===== src/rtl/spi_arbiter.sv =====
// spi_arbiter: round-robin sequencer that owns the shared SPI peripheral's
// register bus (CTRL/STAT/DATA) on behalf of NREQ requesters. Each granted
// transaction: assert the requester's cs_n, enable the peripheral with its cfg,
// stream bytes (write DATA, poll STAT.RXNE, read DATA), then release cs_n and
// disable the peripheral.
// Optional feature: define SPI_ARB_TIMEOUT_EN to bound POLL to TIMEOUT cycles
// per byte; an expired byte is reported with rx_err and ends the transaction.
//
// state   | meaning
// IDLE    | no transaction, waiting for any req
// ARB     | pick next requester round-robin from ptr
// CFG     | write CTRL = cfg | EN_MASK, drop winner's cs_n
// SETUP   | cs_n setup delay before first byte
// WAIT_TX | waiting for winner's tx_valid, bus quiet
// WR      | write DATA with winner's byte, pulse tx_ready
// POLL    | read STAT until RXNE
// RD      | read DATA, return byte on rx_data
// HOLD    | cs_n hold delay after last byte
// DIS     | write CTRL = 0, raise cs_n, drop grant
module spi_arbiter #(
  parameter int                NREQ      = 3,
  parameter int                DATA_N    = 8,
  parameter int                ADDR_W    = 2,
  parameter logic [ADDR_W-1:0] ADDR_CTRL = ADDR_W'(0),
  parameter logic [ADDR_W-1:0] ADDR_STAT = ADDR_W'(1),
  parameter logic [ADDR_W-1:0] ADDR_DATA = ADDR_W'(2),
  parameter int                RXNE_BIT  = 1,
  parameter logic [DATA_N-1:0] EN_MASK   = DATA_N'(8'h80),
  parameter int                CS_SETUP  = 2,
  parameter int                CS_HOLD   = 2,
  parameter int                TIMEOUT   = 4096
) (
  input  logic                   clk,
  input  logic                   n_reset,
  input  logic [NREQ-1:0]        req,
  input  logic [NREQ*DATA_N-1:0] cfg,
  input  logic [NREQ*DATA_N-1:0] tx_data,
  input  logic [NREQ-1:0]        tx_valid,
  input  logic [NREQ-1:0]        tx_last,
  output logic [NREQ-1:0]        tx_ready,
  output logic [NREQ-1:0]        gnt,
  output logic                   rx_valid,
  output logic [DATA_N-1:0]      rx_data,
  output logic                   rx_err,
  output logic [NREQ-1:0]        cs_n,
  output logic                   periph_sel,
  output logic [ADDR_W-1:0]      periph_addr,
  output logic                   bus_we,
  output logic                   bus_oe,
  output logic [DATA_N-1:0]      bus_wdata,
  input  logic [DATA_N-1:0]      bus_rdata
);

  localparam int PTR_W   = $clog2(NREQ);
  localparam int CNT_MAX = (CS_SETUP > CS_HOLD) ? CS_SETUP : CS_HOLD;
  localparam int CNT_W   = $clog2(CNT_MAX + 2);

  if (NREQ < 2 || NREQ > 8 || TIMEOUT < 1 || RXNE_BIT >= DATA_N) begin : g_param_check
    $error("spi_arbiter: parameter out of range");
  end

  typedef enum logic [3:0] {
    S_IDLE, S_ARB, S_CFG, S_SETUP, S_WAIT_TX, S_WR, S_POLL, S_RD, S_HOLD, S_DIS
  } state_t;

  state_t             state;
  logic [PTR_W-1:0]   ptr;
  logic [PTR_W-1:0]   win;
  logic [PTR_W-1:0]   arb_idx;
  logic [PTR_W-1:0]   cand;
  logic               arb_hit;
  logic [CNT_W-1:0]   cnt;
  logic               last_q;
  logic               go_wr;
  logic [DATA_N-1:0]  cfg_sel;
  logic [DATA_N-1:0]  tx_sel;

`ifdef SPI_ARB_TIMEOUT_EN
  localparam int TMO_W = $clog2(TIMEOUT + 1);
  logic [TMO_W-1:0]   tmo_cnt;
`endif

  assign cfg_sel = cfg[win*DATA_N +: DATA_N];
  assign tx_sel  = tx_data[win*DATA_N +: DATA_N];

  // Start a byte whenever the winner has data and the CS setup time is met;
  // this lets CFG/SETUP jump straight to WR without a WAIT_TX cycle.
  assign go_wr = tx_valid[win] &&
                 ((state == S_CFG && CS_SETUP == 0) ||
                  (state == S_SETUP && cnt == CNT_W'(1)) ||
                  (state == S_WAIT_TX));

  // Round-robin search: first set req starting at ptr, wrapping mod NREQ.
  always_comb begin
    arb_hit = 1'b0;
    arb_idx = '0;
    cand    = '0;
    for (int k = NREQ - 1; k >= 0; k--) begin
      cand = PTR_W'((int'(ptr) + k) % NREQ);
      if (req[cand]) begin
        arb_hit = 1'b1;
        arb_idx = cand;
      end
    end
  end

  // Peripheral bus strobes are a pure decode of the current state.
  always_comb begin
    bus_we      = 1'b0;
    bus_oe      = 1'b0;
    periph_addr = '0;
    bus_wdata   = '0;
    case (state)
      S_CFG:  begin bus_we = 1'b1; periph_addr = ADDR_CTRL; bus_wdata = cfg_sel | EN_MASK; end
      S_WR:   begin bus_we = 1'b1; periph_addr = ADDR_DATA; bus_wdata = tx_sel; end
      S_POLL: begin bus_oe = 1'b1; periph_addr = ADDR_STAT; end
      S_RD:   begin bus_oe = 1'b1; periph_addr = ADDR_DATA; end
      S_DIS:  begin bus_we = 1'b1; periph_addr = ADDR_CTRL; end
      default: ;
    endcase
  end

  assign periph_sel = bus_we | bus_oe;

  // Transaction sequencer with registered grant, chip selects and rx path.
  always_ff @(posedge clk or negedge n_reset) begin
    if (!n_reset) begin
      state    <= S_IDLE;
      ptr      <= '0;
      win      <= '0;
      cnt      <= '0;
      last_q   <= 1'b0;
      gnt      <= '0;
      cs_n     <= '1;
      tx_ready <= '0;
      rx_valid <= 1'b0;
      rx_data  <= '0;
      rx_err   <= 1'b0;
`ifdef SPI_ARB_TIMEOUT_EN
      tmo_cnt  <= '0;
`endif
    end else begin
      tx_ready <= '0;
      rx_valid <= 1'b0;
      rx_err   <= 1'b0;
      if (go_wr) begin
        tx_ready[win] <= 1'b1;
        last_q        <= tx_last[win];
      end
      case (state)
        S_IDLE: if (|req) state <= S_ARB;
        S_ARB: begin
          if (arb_hit) begin
            gnt   <= NREQ'(1) << arb_idx;
            win   <= arb_idx;
            ptr   <= (arb_idx == PTR_W'(NREQ - 1)) ? '0 : arb_idx + 1'b1;
            state <= S_CFG;
          end else begin
            state <= S_IDLE;
          end
        end
        S_CFG: begin
          cs_n[win] <= 1'b0;
          cnt       <= CNT_W'(CS_SETUP);
          if (CS_SETUP == 0) state <= go_wr ? S_WR : S_WAIT_TX;
          else               state <= S_SETUP;
        end
        S_SETUP: begin
          cnt <= cnt - 1'b1;
          if (cnt == CNT_W'(1)) state <= go_wr ? S_WR : S_WAIT_TX;
        end
        S_WAIT_TX: if (go_wr) state <= S_WR;
        S_WR: begin
          state <= S_POLL;
`ifdef SPI_ARB_TIMEOUT_EN
          tmo_cnt <= '0;
`endif
        end
        S_POLL: begin
          if (bus_rdata[RXNE_BIT]) begin
            state <= S_RD;
          end
`ifdef SPI_ARB_TIMEOUT_EN
          else if (tmo_cnt == TMO_W'(TIMEOUT - 1)) begin
            // Abandon the byte and the rest of the transaction.
            rx_valid <= 1'b1;
            rx_err   <= 1'b1;
            rx_data  <= '0;
            cnt      <= CNT_W'(CS_HOLD);
            state    <= (CS_HOLD != 0) ? S_HOLD : S_DIS;
          end else begin
            tmo_cnt <= tmo_cnt + 1'b1;
          end
`endif
        end
        S_RD: begin
          rx_data  <= bus_rdata;
          rx_valid <= 1'b1;
          if (last_q) begin
            cnt   <= CNT_W'(CS_HOLD);
            state <= (CS_HOLD != 0) ? S_HOLD : S_DIS;
          end else begin
            state <= S_WAIT_TX;
          end
        end
        S_HOLD: begin
          cnt <= cnt - 1'b1;
          if (cnt == CNT_W'(1)) state <= S_DIS;
        end
        S_DIS: begin
          cs_n  <= '1;
          gnt   <= '0;
          state <= S_IDLE;
        end
        default: state <= S_IDLE;
      endcase
    end
  end

endmodule


===== config.mk =====
export PLATFORM = ihp-sg13g2
export DESIGN_NAME = spi_arbiter
export DESIGN_NICKNAME = d
export VERILOG_FILES = /design/src/rtl/spi_arbiter.sv
export SDC_FILE = /design/constraint.sdc
export NUM_CORES = 1
export LEC_CHECK = 0
export CAP_MARGIN = 20
export CORE_UTILIZATION = 30
export DETAILED_ROUTE_END_ITERATION = 10
export DONT_BUFFER_PORTS = 1
export PLACE_DENSITY = 0.48
export SETUP_SLACK_MARGIN = 0.02
export SYNTH_ARGS = -nofsm -noshare
export SYNTH_HDL_FRONTEND = slang
export SYNTH_SLANG_ARGS = --single-unit

===== constraint.sdc =====
create_clock -name clk -period 1.4 [get_ports clk]
set_clock_uncertainty 0.2 [all_clocks]
set_input_delay 0.21 -clock clk [delete_from_list [all_inputs] [get_ports clk]]
set_output_delay 0.21 -clock clk [all_outputs]
set_load 0.05 [all_outputs]

# --- Word level (Yosys, flattened, before mapping) ---
# Cells that the tools add are included.
word_totals:
  register_bits: 29
  input_bits: 67
  out_inout_bits: 32
  elab_cells: 102
op_classes:
  n_addsub: 4
  div: 3
  magnitude_cmp: 5
  eq_ne: 18
  shift: 3
  muxes: 39
  bitwise_logic: 3
  n_reduce_logical: 17
op_table:
  columns: ["op", "count"]
  rows:
  - ["remainder unit 32 x 3 -> 32 bit (second input constant)", 2]
  - ["one-hot mux 4 bit (9 select lines)", 1]
  - ["remainder unit 3 x 3 -> 32 bit (second input constant)", 1]
  - ["two-way mux 4 bit", 6]
  - ["indexed part select 24 x 6 -> 7 bit", 1]
  - ["indexed part select 24 x 6 -> 8 bit", 1]
  - ["== test 4 x 3 -> 1 bit (second input constant)", 4]
  - ["one-hot mux 8 bit (2 select lines)", 1]
  - ["two-way mux 1 bit", 13]
  - ["less-than comparator 2 x 3 -> 1 bit (second input constant)", 4]
  - ["two-way mux 2 bit", 6]
  - ["inequality test 2 bit (second input constant)", 6]
  - ["one-hot mux 3 bit (2 select lines)", 2]
  - ["binary-select mux 1 bit (select 2 bit)", 5]
  - ["== test 4 x 2 -> 1 bit (second input constant)", 2]
  - ["== test 4 bit (second input constant)", 2]
  - ["two-way mux 3 bit", 2]
  - ["one-hot mux 2 bit (3 select lines)", 1]
  - ["AND reduction 2 bit", 3]
  - ["OR reduction 2 bit", 3]
  - ["OR reduction 3 bit", 2]
  - ["AND reduction 5 bit", 1]
  - ["== test 4 x 1 -> 1 bit (second input constant)", 1]
  - ["zero test 4 bit", 1]
  - ["18 further kinds", 21]

# --- Depth between registers and ports, before layout ---
# Gate-level depths: netlist of run 1.
logic_depth:
  depth_word: 10
  ltp_mapped: 6
  depth_no_buf: 4

# --- Worst setup path before layout of run 1 ---
# No wires, ideal clock.
synth_timing:
  path_type: "register -> output"
  from: "register state[2]"
  to: "output bus_wdata[0]"
  arrival_ps: 1168
  required_time_ps: 990
  setup_slack_ps: -178
  path_stages_with_launch: 6
  path_buffers: 1
  cell_sequence: "dfrbpq_1 buf_16 nor2b_2 and2_2 nand2_2 o21ai_1"
synth_via:
  elab_chain_len: 2
  word_cells_on_any_way: 3
  classes_between: "eq/ne (2); mux (1)"
synth_lines:
  columns: ["element", "line", "text"]
  rows:
  - ["from (decl)", "66", "state_t state;"]
  - ["from (signal assigned)", "165", "if (CS_SETUP == 0) state <= go_wr ? S_WR : S_WAIT_TX;"]
  - ["from (signal assigned)", "170", "if (cnt == CNT_W'(1)) state <= go_wr ? S_WR : S_WAIT_TX;"]
  - ["from (signal assigned)", "201", "state <= (CS_HOLD != 0) ? S_HOLD : S_DIS;"]
  - ["== test 4 x 3 -> 1 bit / == test 4 x 2 -> 1 bit (equally long branches)", "113", "case (state)"]
  - ["one-hot mux 8 bit (2 select lines) *", "113", null]
  - ["to (decl)", "50", "output logic [DATA_N-1:0] bus_wdata,"]
# Mark *: on every way between the ends. The rest lies on a longest branch, timed or not.

# --- Worst setup path in the final report of run 1 ---
layout_timing:
  from: "register win[1]"
  to: "output bus_wdata[2]"
layout_via:
  elab_chain_len: 2
  word_cells_on_any_way: 3
  classes_between: "shift (2); mux (1)"
layout_lines:
  columns: ["element", "line", "text"]
  rows:
  - ["from (decl)", "68", "logic [PTR_W-1:0] win;"]
  - ["from (signal assigned)", "155", "win <= arb_idx;"]
  - ["indexed part select 24 x 6 -> 8 bit / indexed part select 24 x 6 -> 7 bit (equally long branches)", "84, 83", null]
  - ["one-hot mux 8 bit (2 select lines) *", "113", null]
# Marks and branches as above.

==> impl_results.md, run 1 <==
* TritonCTS Buffers at 5
* Worst hold stages at 2
* N_taps at 0
* Ratio of cells with drive above 1 in the final layout at 0.220
* Inst Count DP at 251
* WL final at 8970 µm
* Worst-Skew Late Latency at 0.20 ns
* Slew Limit Headroom at 0.890
* Final Util at 0.398
* Die area at 20,800 µm²
* Vias in the first global route at 1,916
* Mapped Cells at 221
* Die X at 144 µm
* Max-fanout violation count at 0
* Mapped Area at 3570 µm²
* Clock root cell: buf_4
* Reg clk slew, reported paths at 0.05 ns
* Total Neg Setup Slack at -0.874 ns
* Design area at 4570 µm²
* Final cell count without fillers at 300
* Failing checks: setup timing
* Setup ws final at -0.133 ns
* Post-synthesis sequential area ratio at 0.384
* Status: finished, violations left
* CP Capture Type: output pin
* Wl on Metal2 at 3930 µm
* CTS tree: done
* H-tree Lvls at 2
* Netlist cell types at 32
* GP Congestion at 0.632
* Max Slew Vio Count at 0
* Die Ht at 144 µm
* Routed WL per cell at 29.9 µm
* Fillers at 713
* Via count at 1,835
* Leakage at 468 nW
* Net count of the mapped netlist at 288
* Max frequency at 0.653 GHz
* Placed Area at 3840 µm²
* Initial core utilization at 0.311
* RR Endpoint: last_q$_DFFE_PN0P_
* Critical Path RT at 0.99 ns
* Core Region at 11,500 µm²
* Fin. Hold Viols at 0
* Syn_area_per_cell at 16.2 µm²
* Row count at 28
* Post-layout nets at 366
* Yosys Warn Count at 1
* Antenna cell count at 0
* Initial antenna violation count at 0
* Crit Path Category: reg2out
* Total GRT Usage at 0.0566
* DRT iter0 DRCs at 94
* Setup WS pre-CTS at 0.0444 ns
* Drt drc at 0
* Critical Path AT at 1.12 ns
* Via-to-Cell Ratio at 6.12
* Max Buffers Root-to-Sink at 2
* Hold endpoint: win[0]$_DFFE_PN0P_
* Yosys reg bits at 28
* PortBufs at 0
* Remaining Overflow, GRT at 0
* Metal4 WL post-DR at 80 µm
* Min-delay src: req[1]
* Slew at the pin with the worst max-slew slack at 0.275 ns
* Startpoint Class: flip-flop
* RSZ-0062 raised after global routing: yes
* Flop-to-flop setup slack at 0.06 ns
* Worst R2R Start: win[1]$_DFFE_PN0P_
* I/O pin count at 99
* Worst Hold Slack at 0.0172 ns
* Drt pass-1 iters at 4
* R2R cell count at 7
* Post-DP HPWL at 6760 µm
* Post-DRT Antenna Nets at 0
* Max-cap violations at 0
* Power Dens Cells at 1130 nW/µm²
* Clock tree sinks at 28
* Hold WC Path Type: in2reg
* VDD IR-drop max at 16,400 µV
* Final Cycle Share at 1.09
* Worst-path fanout max at 7
* Largest net degree at the start of global routing at 29
* Fin crit period at 1.53 ns
* Setup Viol. Count Final at 8
* Metal3 routed WL at 4950 µm
* Area growth syn-to-layout at 27.7%
* First-pass GRT wire length at 13,500 µm
* Total power at 5.18 mW
cells in the mapped netlist:
library cell,number,area share
a21o_1,3,0.011
a21oi_1,12,0.030
a221oi_1,5,0.020
a22oi_1,17,0.052
and2_1,4,0.010
and2_2,1,0.0030
and3_1,1,0.0036
buf_1,3,0.0061
buf_16,2,0.025
buf_2,2,0.0051
buf_4,2,0.0081
buf_8,5,0.033
dfrbpq_1,28,0.38
inv_1,11,0.017
inv_8,1,0.0051
mux2_1,27,0.14
nand2_1,7,0.014
nand2_2,1,0.0030
nand2b_1,13,0.033
nand3_1,7,0.018
nand3b_1,2,0.0071
nand4_1,3,0.0091
nor2_1,16,0.032
nor2b_1,10,0.025
nor2b_2,2,0.0071
nor3_1,6,0.015
nor4_2,2,0.012
o21ai_1,22,0.056
or2_1,3,0.0076
or3_1,1,0.0036
tielo,1,0.0020
xor2_1,1,0.0041
power breakdown:
group          switching, mW  total, mW  internal [mW]
registers              0.486       2.05           1.57
logic                   1.38       2.80           1.42
clock network          0.173      0.330          0.156
cell type report:
type	count	area, µm²	share of cell area
inverters	12	92.5	0.0203
repair buffers	85	1130	0.248
tie cells	1	7.26	0.00159
flip-flops and latches	28	1380	0.303
clock buffers	8	94.3	0.0207
multi-input cells	166	1860	0.407
worst max-delay path, stage by stage (launching register included):
cell	delay (ns)
dfrbpq_2	0.22
buf_8	0.09
buf_8	0.08
mux2_1	0.16
a22oi_1	0.10
nand2b_1	0.10
o21ai_1	0.07
buf_8	0.11
state kept, by name, summed over array words and instances (netlist names):
signal	cells
rx_data	8
state	4
cs_n	3
gnt	3
tx_ready	3
cnt	2
win	2
last_q	1
ptr	1
rx_valid	1
layout by cell type, fill, tap and decap left out, types with 2 or more instances in the layout:
cell / count
or2_1: 3
inv_4: 2
buf_1: 38
nand2_2: 2
nor4_2: 2
nand3b_1: 2
a21o_1: 3
dfrbpq_1: 22
o21ai_1: 22
nor2_2: 3
mux2_1: 27
nand2_1: 6
a21oi_1: 12
a22oi_1: 17
nand3_1: 7
nor2b_2: 3
inv_2: 2
buf_4: 8
nor3_1: 6
buf_8: 20
nand4_1: 3
nor2_1: 13
dfrbpq_2: 6
inv_1: 7
nand2b_1: 13
dlygate4sd3_1: 11
nor2b_1: 9
and2_1: 4
a221oi_1: 5
buf_2: 15
timing repair:
action / in CTS / in global routing
setup buffers: 11 / 14
pin swaps: 16 / 18
endpoints found under the hold margin: 39 / 0
hold buffers: 11 / 0
endpoints found under the setup margin: 12 / 35
resized for setup: 23 / 20
worst max-delay path by stage:
stage / start / endpoint / slack (ns)
after floorplan: state[2]$_DFFE_PN0P_ / bus_wdata[0] / -0.14
after global placement: state[1]$_DFFE_PN0P_ / state[0]$_DFFE_PN0P_ / 0.05
after detailed placement: state[1]$_DFFE_PN0P_ / bus_wdata[7] / 0.04
after CTS: win[1]$_DFFE_PN0P_ / bus_wdata[1] / -0.12
after global routing: win[1]$_DFFE_PN0P_ / bus_wdata[6] / -0.19
final: win[1]$_DFFE_PN0P_ / bus_wdata[2] / -0.13
logic make-up (layout without fill, tap and decap cells):
kind of cell | Yosys count | in the layout | share of synthesized area
buf+inv | 26 | 105 | 0.0995
xor+xnor | 1 | 1 | 0.00406
other cells | 1 | 1 | 0.00203
mux | 27 | 27 | 0.137
flops | 28 | 28 | 0.384
compound gates | 59 | 59 | 0.169
simple gates | 79 | 79 | 0.205
layer usage:
layer   vias up  GRT usage  part of all wire
Metal4        0          0            0.0089
Metal2      840      0.118              0.44
Metal5        -          0                 0
Metal1      970          -                 -
Metal3       25      0.109              0.55
(Power assumes the default switching activity.)
==> inputs of run 2 (changes only) <==
Settings changed: CAP_MARGIN 20 to unset, HOLD_SLACK_MARGIN set to 0.02.
Clock period 1.4 ns to 1.7 ns, I/O delays scaled along.
==> run 2 against run 1 <==
  * The flow now finishes without violations
  * Non-clock buffer count fell by 31
  * Via count down 5.2%
  * Cell area decreased by 12%
  * Sequential share of layout area is 3.9 points higher
  * Utilization is 4.7 points lower
  * Hold slack gained 0.021 ns
  * Power decreased by 27%
  * Clock power decreased by 25%
  * First-iteration DRC count rose by 3.2%
==> impl_results.md, run 2 (synthesis results as in run 1) <==
* Final Cycle Share at 0.942
* Die area at 20,800 µm²
* Fin crit period at 1.60 ns
* Largest net degree at the start of global routing at 29
* DRT iter0 DRCs at 97
* CTS tree: done
* Fin. Hold Viols at 0
* H-tree Lvls at 2
* Die X at 144 µm
* VDD IR-drop max at 9850 µV
* Delay of the slowest critical-path stage at 0.29 ns
* Leakage at 488 nW
* Slew Limit Headroom at 0.890
* Max-cap violations at 0
* Crit Path Category: reg2out
* Startpoint Class: flip-flop
* Family with the most delay on the worst path: buffers and inverters
* GP Congestion at 0.635
* Register name with the most flops: rx_data
* Routed WL per cell at 31.4 µm
* Min-delay src: bus_rdata[1]
* Power Dens Cells at 939 nW/µm²
* First-pass GRT wire length at 12,300 µm
* RSZ-0062 raised after global routing: yes
* Status: finished clean
* I/O pin count at 99
* Max frequency at 0.625 GHz
* Buffers & Inverters on Critical Path at 3
* Critical Path RT at 1.24 ns
* CP Capture Type: output pin
* Via-to-Cell Ratio at 6.54
* Wl on Metal2 at 3570 µm
* Row count at 28
* Leading cell types in the layout, fill and taps excluded: mux2_1 (27), dfrbpq_1 (26), buf_1 (26)
* Post-DRT Antenna Nets at 0
* Slew at the pin with the worst max-slew slack at 0.275 ns
* Crit path launch: state[1]$_DFFE_PN0P_
* Reg clk slew, reported paths at 0.05 ns
* Initial core utilization at 0.311
* Slowest cell on crit path: dfrbpq_1
* Post-layout nets at 335
* Critical Path AT at 1.15 ns
* Metal3 routed WL at 4740 µm
* Drt drc at 0
* Worst-Skew Late Latency at 0.20 ns
* Crit-path most repeated cell: nand3_1
* Final Util at 0.351
* Hold WC Path Type: in2reg
* WL final at 8360 µm
* Clock tree sinks at 28
* Post-DP HPWL at 6550 µm
* Worst-path fanout max at 8
* TritonCTS Buffers at 5
* Drt pass-1 iters at 4
* Vias in the first global route at 1,813
* PortBufs at 0
* Total GRT Usage at 0.0524
* Ratio of cells with drive above 1 in the final layout at 0.124
* Core Region at 11,500 µm²
* Setup Viol. Count Final at 0
* Commonest non-fill, non-tap cell in the layout: mux2_1
* Max reg flops at 8
* Worst R2R Start: state[1]$_DFFE_PN0P_
* Top Registers: rx_data (8), state (4)
* Placed Area at 3690 µm²
* Max-fanout violation count at 0
* Worst path cell trace: buf_1, nand3_1, buf_4, nand3_1, buf_2
* Max Slew Vio Count at 0
* Via count at 1,739
* Design area at 4020 µm²
* N_taps at 0
* Remaining Overflow, GRT at 0
* Initial antenna violation count at 0
* Area growth syn-to-layout at 12.6%
* Antenna cell count at 0
* Die Ht at 144 µm
* Total Neg Setup Slack at 0 ns
* Max Buffers Root-to-Sink at 2
* Metal4 WL post-DR at 54 µm
* Clock root cell: buf_4
==> run 2: changes by cell type in the layout (fill, tap and decap cells not counted), moves of 2 or more <==
cell / delta
buf_1: -12
buf_2: -8
buf_8: -12
dfrbpq_1: +4
dfrbpq_2: -4
inv_1: +4
inv_2: -2
inv_4: -2
nor2_1: +3
nor2_2: -3
==> run 2: worst paths after layout <==
kind / end / slack (ns) / cells after the start
min in group asynchronous: rx_data[6]$_DFFE_PN0P_ / 0.48 / 2
worst min-delay path: state[2]$_DFFE_PN0P_ / 0.04 / 3
worst min register to register: cs_n[2]$_DFFE_PN1P_ / 0.09 / 2
worst max register to register: tx_ready[1]$_DFF_PN0_ / 0.31 / 5
max in group asynchronous: gnt[2]$_DFFE_PN0P_ / 0.26 / 4
worst max-delay path: periph_sel / 0.1 / 5
==> run 2: layout make-up <==
cell class / instances / area [µm²]
clock buffer: 5 / 72.6
timing repair buffer: 54 / 648
fill: 758 / 7460
multi-input combinational: 166 / 1840
tie: 1 / 7.26
sequential: 28 / 1380
inverter: 12 / 78.0
==> run 2: worst min-delay path: stages <==
cell,delay (ns)
nor3_1,0.04
a221oi_1,0.06
a21oi_1,0.04
==> run 2: repair_timing <==
action | in CTS | in global routing
setup buffers | 0 | 4
resized for setup | 4 | 7
hold buffers | 10 | 0
pin swaps | 0 | 4
setup endpoints to repair | 7 | 11
hold endpoints to repair | 38 | 0
==> run 2: through the flow <==
step / power, mW / setup slack [ns] / hold slack (ns) / instances
after detailed placement: 3.46 / 0.147 / 0.0763 / 242
after CTS: 3.74 / 0.0236 / 0.0245 / 257
final: 3.78 / 0.0987 / 0.0385 / 266
after global routing: 4.00 / 0.00105 / 0.0290 / 266
after global placement: 3.47 / 0.153 / 0.0723 / 242
after floorplan: 3.14 / 0.0774 / 0.0616 / 221
==> run 2: metal layers <==
layer | global-route usage | up-vias | part of all wire
Metal1 | - | 899 | -
Metal2 | 0.102 | 818 | 0.43
Metal3 | 0.106 | 22 | 0.57
Metal4 | 0 | 0 | 0.0065
Metal5 | 0 | - | 0
==> run 2: where the power goes <==
part | internal (mW) | switching [mW] | total, mW
Combinational | 0.811 | 1.03 | 1.84
Clock | 0.109 | 0.140 | 0.249
Sequential | 1.29 | 0.407 | 1.69
Total | 2.21 | 1.57 | 3.78
==> inputs of run 3 (changes only) <==
--- a/config.mk
+++ b/config.mk
@@ -7,2 +7,4 @@
 export LEC_CHECK = 0
+export CELL_PAD_IN_SITES_DETAIL_PLACEMENT = 1
+export CELL_PAD_IN_SITES_GLOBAL_PLACEMENT = 1
 export CORE_UTILIZATION = 30
@@ -11,3 +13,3 @@
 export HOLD_SLACK_MARGIN = 0.02
-export PLACE_DENSITY = 0.48
+export PLACE_DENSITY = 0.59
 export SETUP_SLACK_MARGIN = 0.02
==> constraint.sdc (replaced) <==
create_clock -name clk -period 1.7 [get_ports clk]
set_clock_uncertainty 0.2 [all_clocks]
set_input_delay 0.17 -clock clk [delete_from_list [all_inputs] [get_ports clk]]
set_output_delay 0.17 -clock clk [all_outputs]
set_load 0.05 [all_outputs]
==> run 3 against run 2 <==
  * Cell area grew 1.4%
  * Via count shrank 0.98%
  * Sequential power is essentially flat
  * Maximum frequency grew 2.4%
  * Sequential share of layout area shrank 0.49 points
  * Clock power is essentially flat
  * Power grew 0.83%
  * Highest routed layer unchanged
==> impl_results.md, run 3 (synthesis results as in run 1) <==
* Status: finished clean
* Fin crit period at 1.56 ns
* Hold WC Path Type: in2reg
* Flop-to-flop setup slack at 0.17 ns
* Fillers at 836
* Register name with the most flops: rx_data
* RSZ-0062 raised after global routing: no
* Crit Path Category: reg2out
* Leakage at 460 nW
* Largest net degree at the start of global routing at 29
* Top routing layer in use: Metal4
* Slew Limit Headroom at 0.882
* Top Registers: rx_data (8), state (4)
* Metal4 WL post-DR at 39 µm
* Placed Area at 3670 µm²
* H-tree Lvls at 2
* Initial core utilization at 0.311
* CP Capture Type: output pin
* CTS tree: done
* Area growth syn-to-layout at 14.2%
* RR Endpoint: gnt[0]$_DFFE_PN0P_
* N_taps at 0
* Critical Path RT at 1.33 ns
* Initial antenna violation count at 0
* Ratio of cells with drive above 1 in the final layout at 0.126
* Die X at 144 µm
* Remaining Overflow, GRT at 0
* Worst-Skew Late Latency at 0.20 ns
* TritonCTS Buffers at 5
* Final Cycle Share at 0.920
* Post-layout nets at 339
* Leading cell types in the layout, fill and taps excluded: mux2_1 (27), buf_1 (27), dfrbpq_1 (26)
* Worst-path fanout max at 8
* Setup Viol. Count Final at 0
* Wl on Metal2 at 4500 µm
* Slew at the pin with the worst max-slew slack at 0.295 ns
* Die area at 20,800 µm²
* GP Congestion at 0.639
* VDD IR-drop max at 6180 µV
* Worst hold stages at 3
* Routed WL per cell at 33.8 µm
* Vias in the first global route at 1,883
* Max frequency at 0.639 GHz
* Total power at 3.81 mW
* Antenna cell count at 0
* Via count at 1,722
* Total GRT Usage at 0.0578
* DRT iter0 DRCs at 96
* Via-to-Cell Ratio at 6.38
* PortBufs at 0
* Power Dens Cells at 933 nW/µm²
* Fin. Hold Viols at 0
* Max-fanout violation count at 0
* Post-DP HPWL at 7150 µm
* Worst R2R Start: state[0]$_DFFE_PN0P_
* Clock root cell: buf_4
* WL final at 9140 µm
* I/O pin count at 99
* Post-DRT Antenna Nets at 0
* Die Ht at 144 µm
* Core Region at 11,500 µm²
* Max Buffers Root-to-Sink at 2
* Clock tree sinks at 28
* Drt pass-1 iters at 4
* Worst Hold Slack at 0.0330 ns
* Total Neg Setup Slack at 0 ns
* Critical Path AT at 1.19 ns
* Drt drc at 0
* Reg clk slew, reported paths at 0.05 ns
* Row count at 28
* Max-cap violations at 0
* R2R cell count at 5
* Design area at 4080 µm²
* Max reg flops at 8
* Hold endpoint: win[1]$_DFFE_PN0P_
* Max Slew Vio Count at 0
* Startpoint Class: flip-flop
* First-pass GRT wire length at 13,600 µm
* Min-delay src: req[1]
* Metal3 routed WL at 4600 µm
[run 3: per-layer routing]
layer,global-route usage,vias up
Metal3,0.102,8
Metal4,0,0
Metal2,0.133,805
Metal1,-,909
Metal5,0,-
[run 3: metrics by stage]
stage,utilization,std cells,setup slack [ns]
final,0.356,270,0.136
after global routing,0.356,270,0.0405
after CTS,0.346,260,0.0227
after detailed placement,0.320,241,0.205
after global placement,0.320,241,0.223
after floorplan,-,221,0.162
[run 3: area by class of cell]
cell class | count | area (µm²) | share of cell area
timing repair buffer | 58 | 700 | 0.172
clock buffer | 5 | 72.6 | 0.0178
multi-input combinational | 166 | 1850 | 0.452
inverter | 12 | 79.8 | 0.0196
tie | 1 | 7.26 | 0.00178
sequential | 28 | 1380 | 0.337
[run 3: worst max-delay path by stage]
stage                              start           end  slack (ns)
global placement      win[1]$_DFFE_PN0P_  bus_wdata[4]        0.22
floorplan           state[2]$_DFFE_PN0P_  bus_wdata[0]        0.16
finish                win[1]$_DFFE_PN0P_  bus_wdata[4]        0.14
detailed placement    win[1]$_DFFE_PN0P_  bus_wdata[4]        0.21
global route          win[1]$_DFFE_PN0P_  bus_wdata[4]        0.04
CTS                 state[0]$_DFFE_PN0P_  bus_wdata[1]        0.02
[run 3: what timing repair did]
action	CTS	global route
endpoints found under the hold margin	44	0
endpoints found under the setup margin	1	13
gates resized for setup	1	8
pin swaps	0	3
hold buffers	14	0
setup buffers	0	5
[run 3: critical path: stages (launching register included)]
cell	delay, ns
dfrbpq_2	0.23
buf_8	0.10
buf_2	0.13
mux2_1	0.18
a22oi_1	0.08
nand2b_1	0.09
o21ai_1	0.07
buf_8	0.11
[run 3: power by group]
part	switching, mW	internal [mW]
Sequential	0.412	1.28
Combinational	1.05	0.809
Clock	0.143	0.109
Total	1.61	2.20
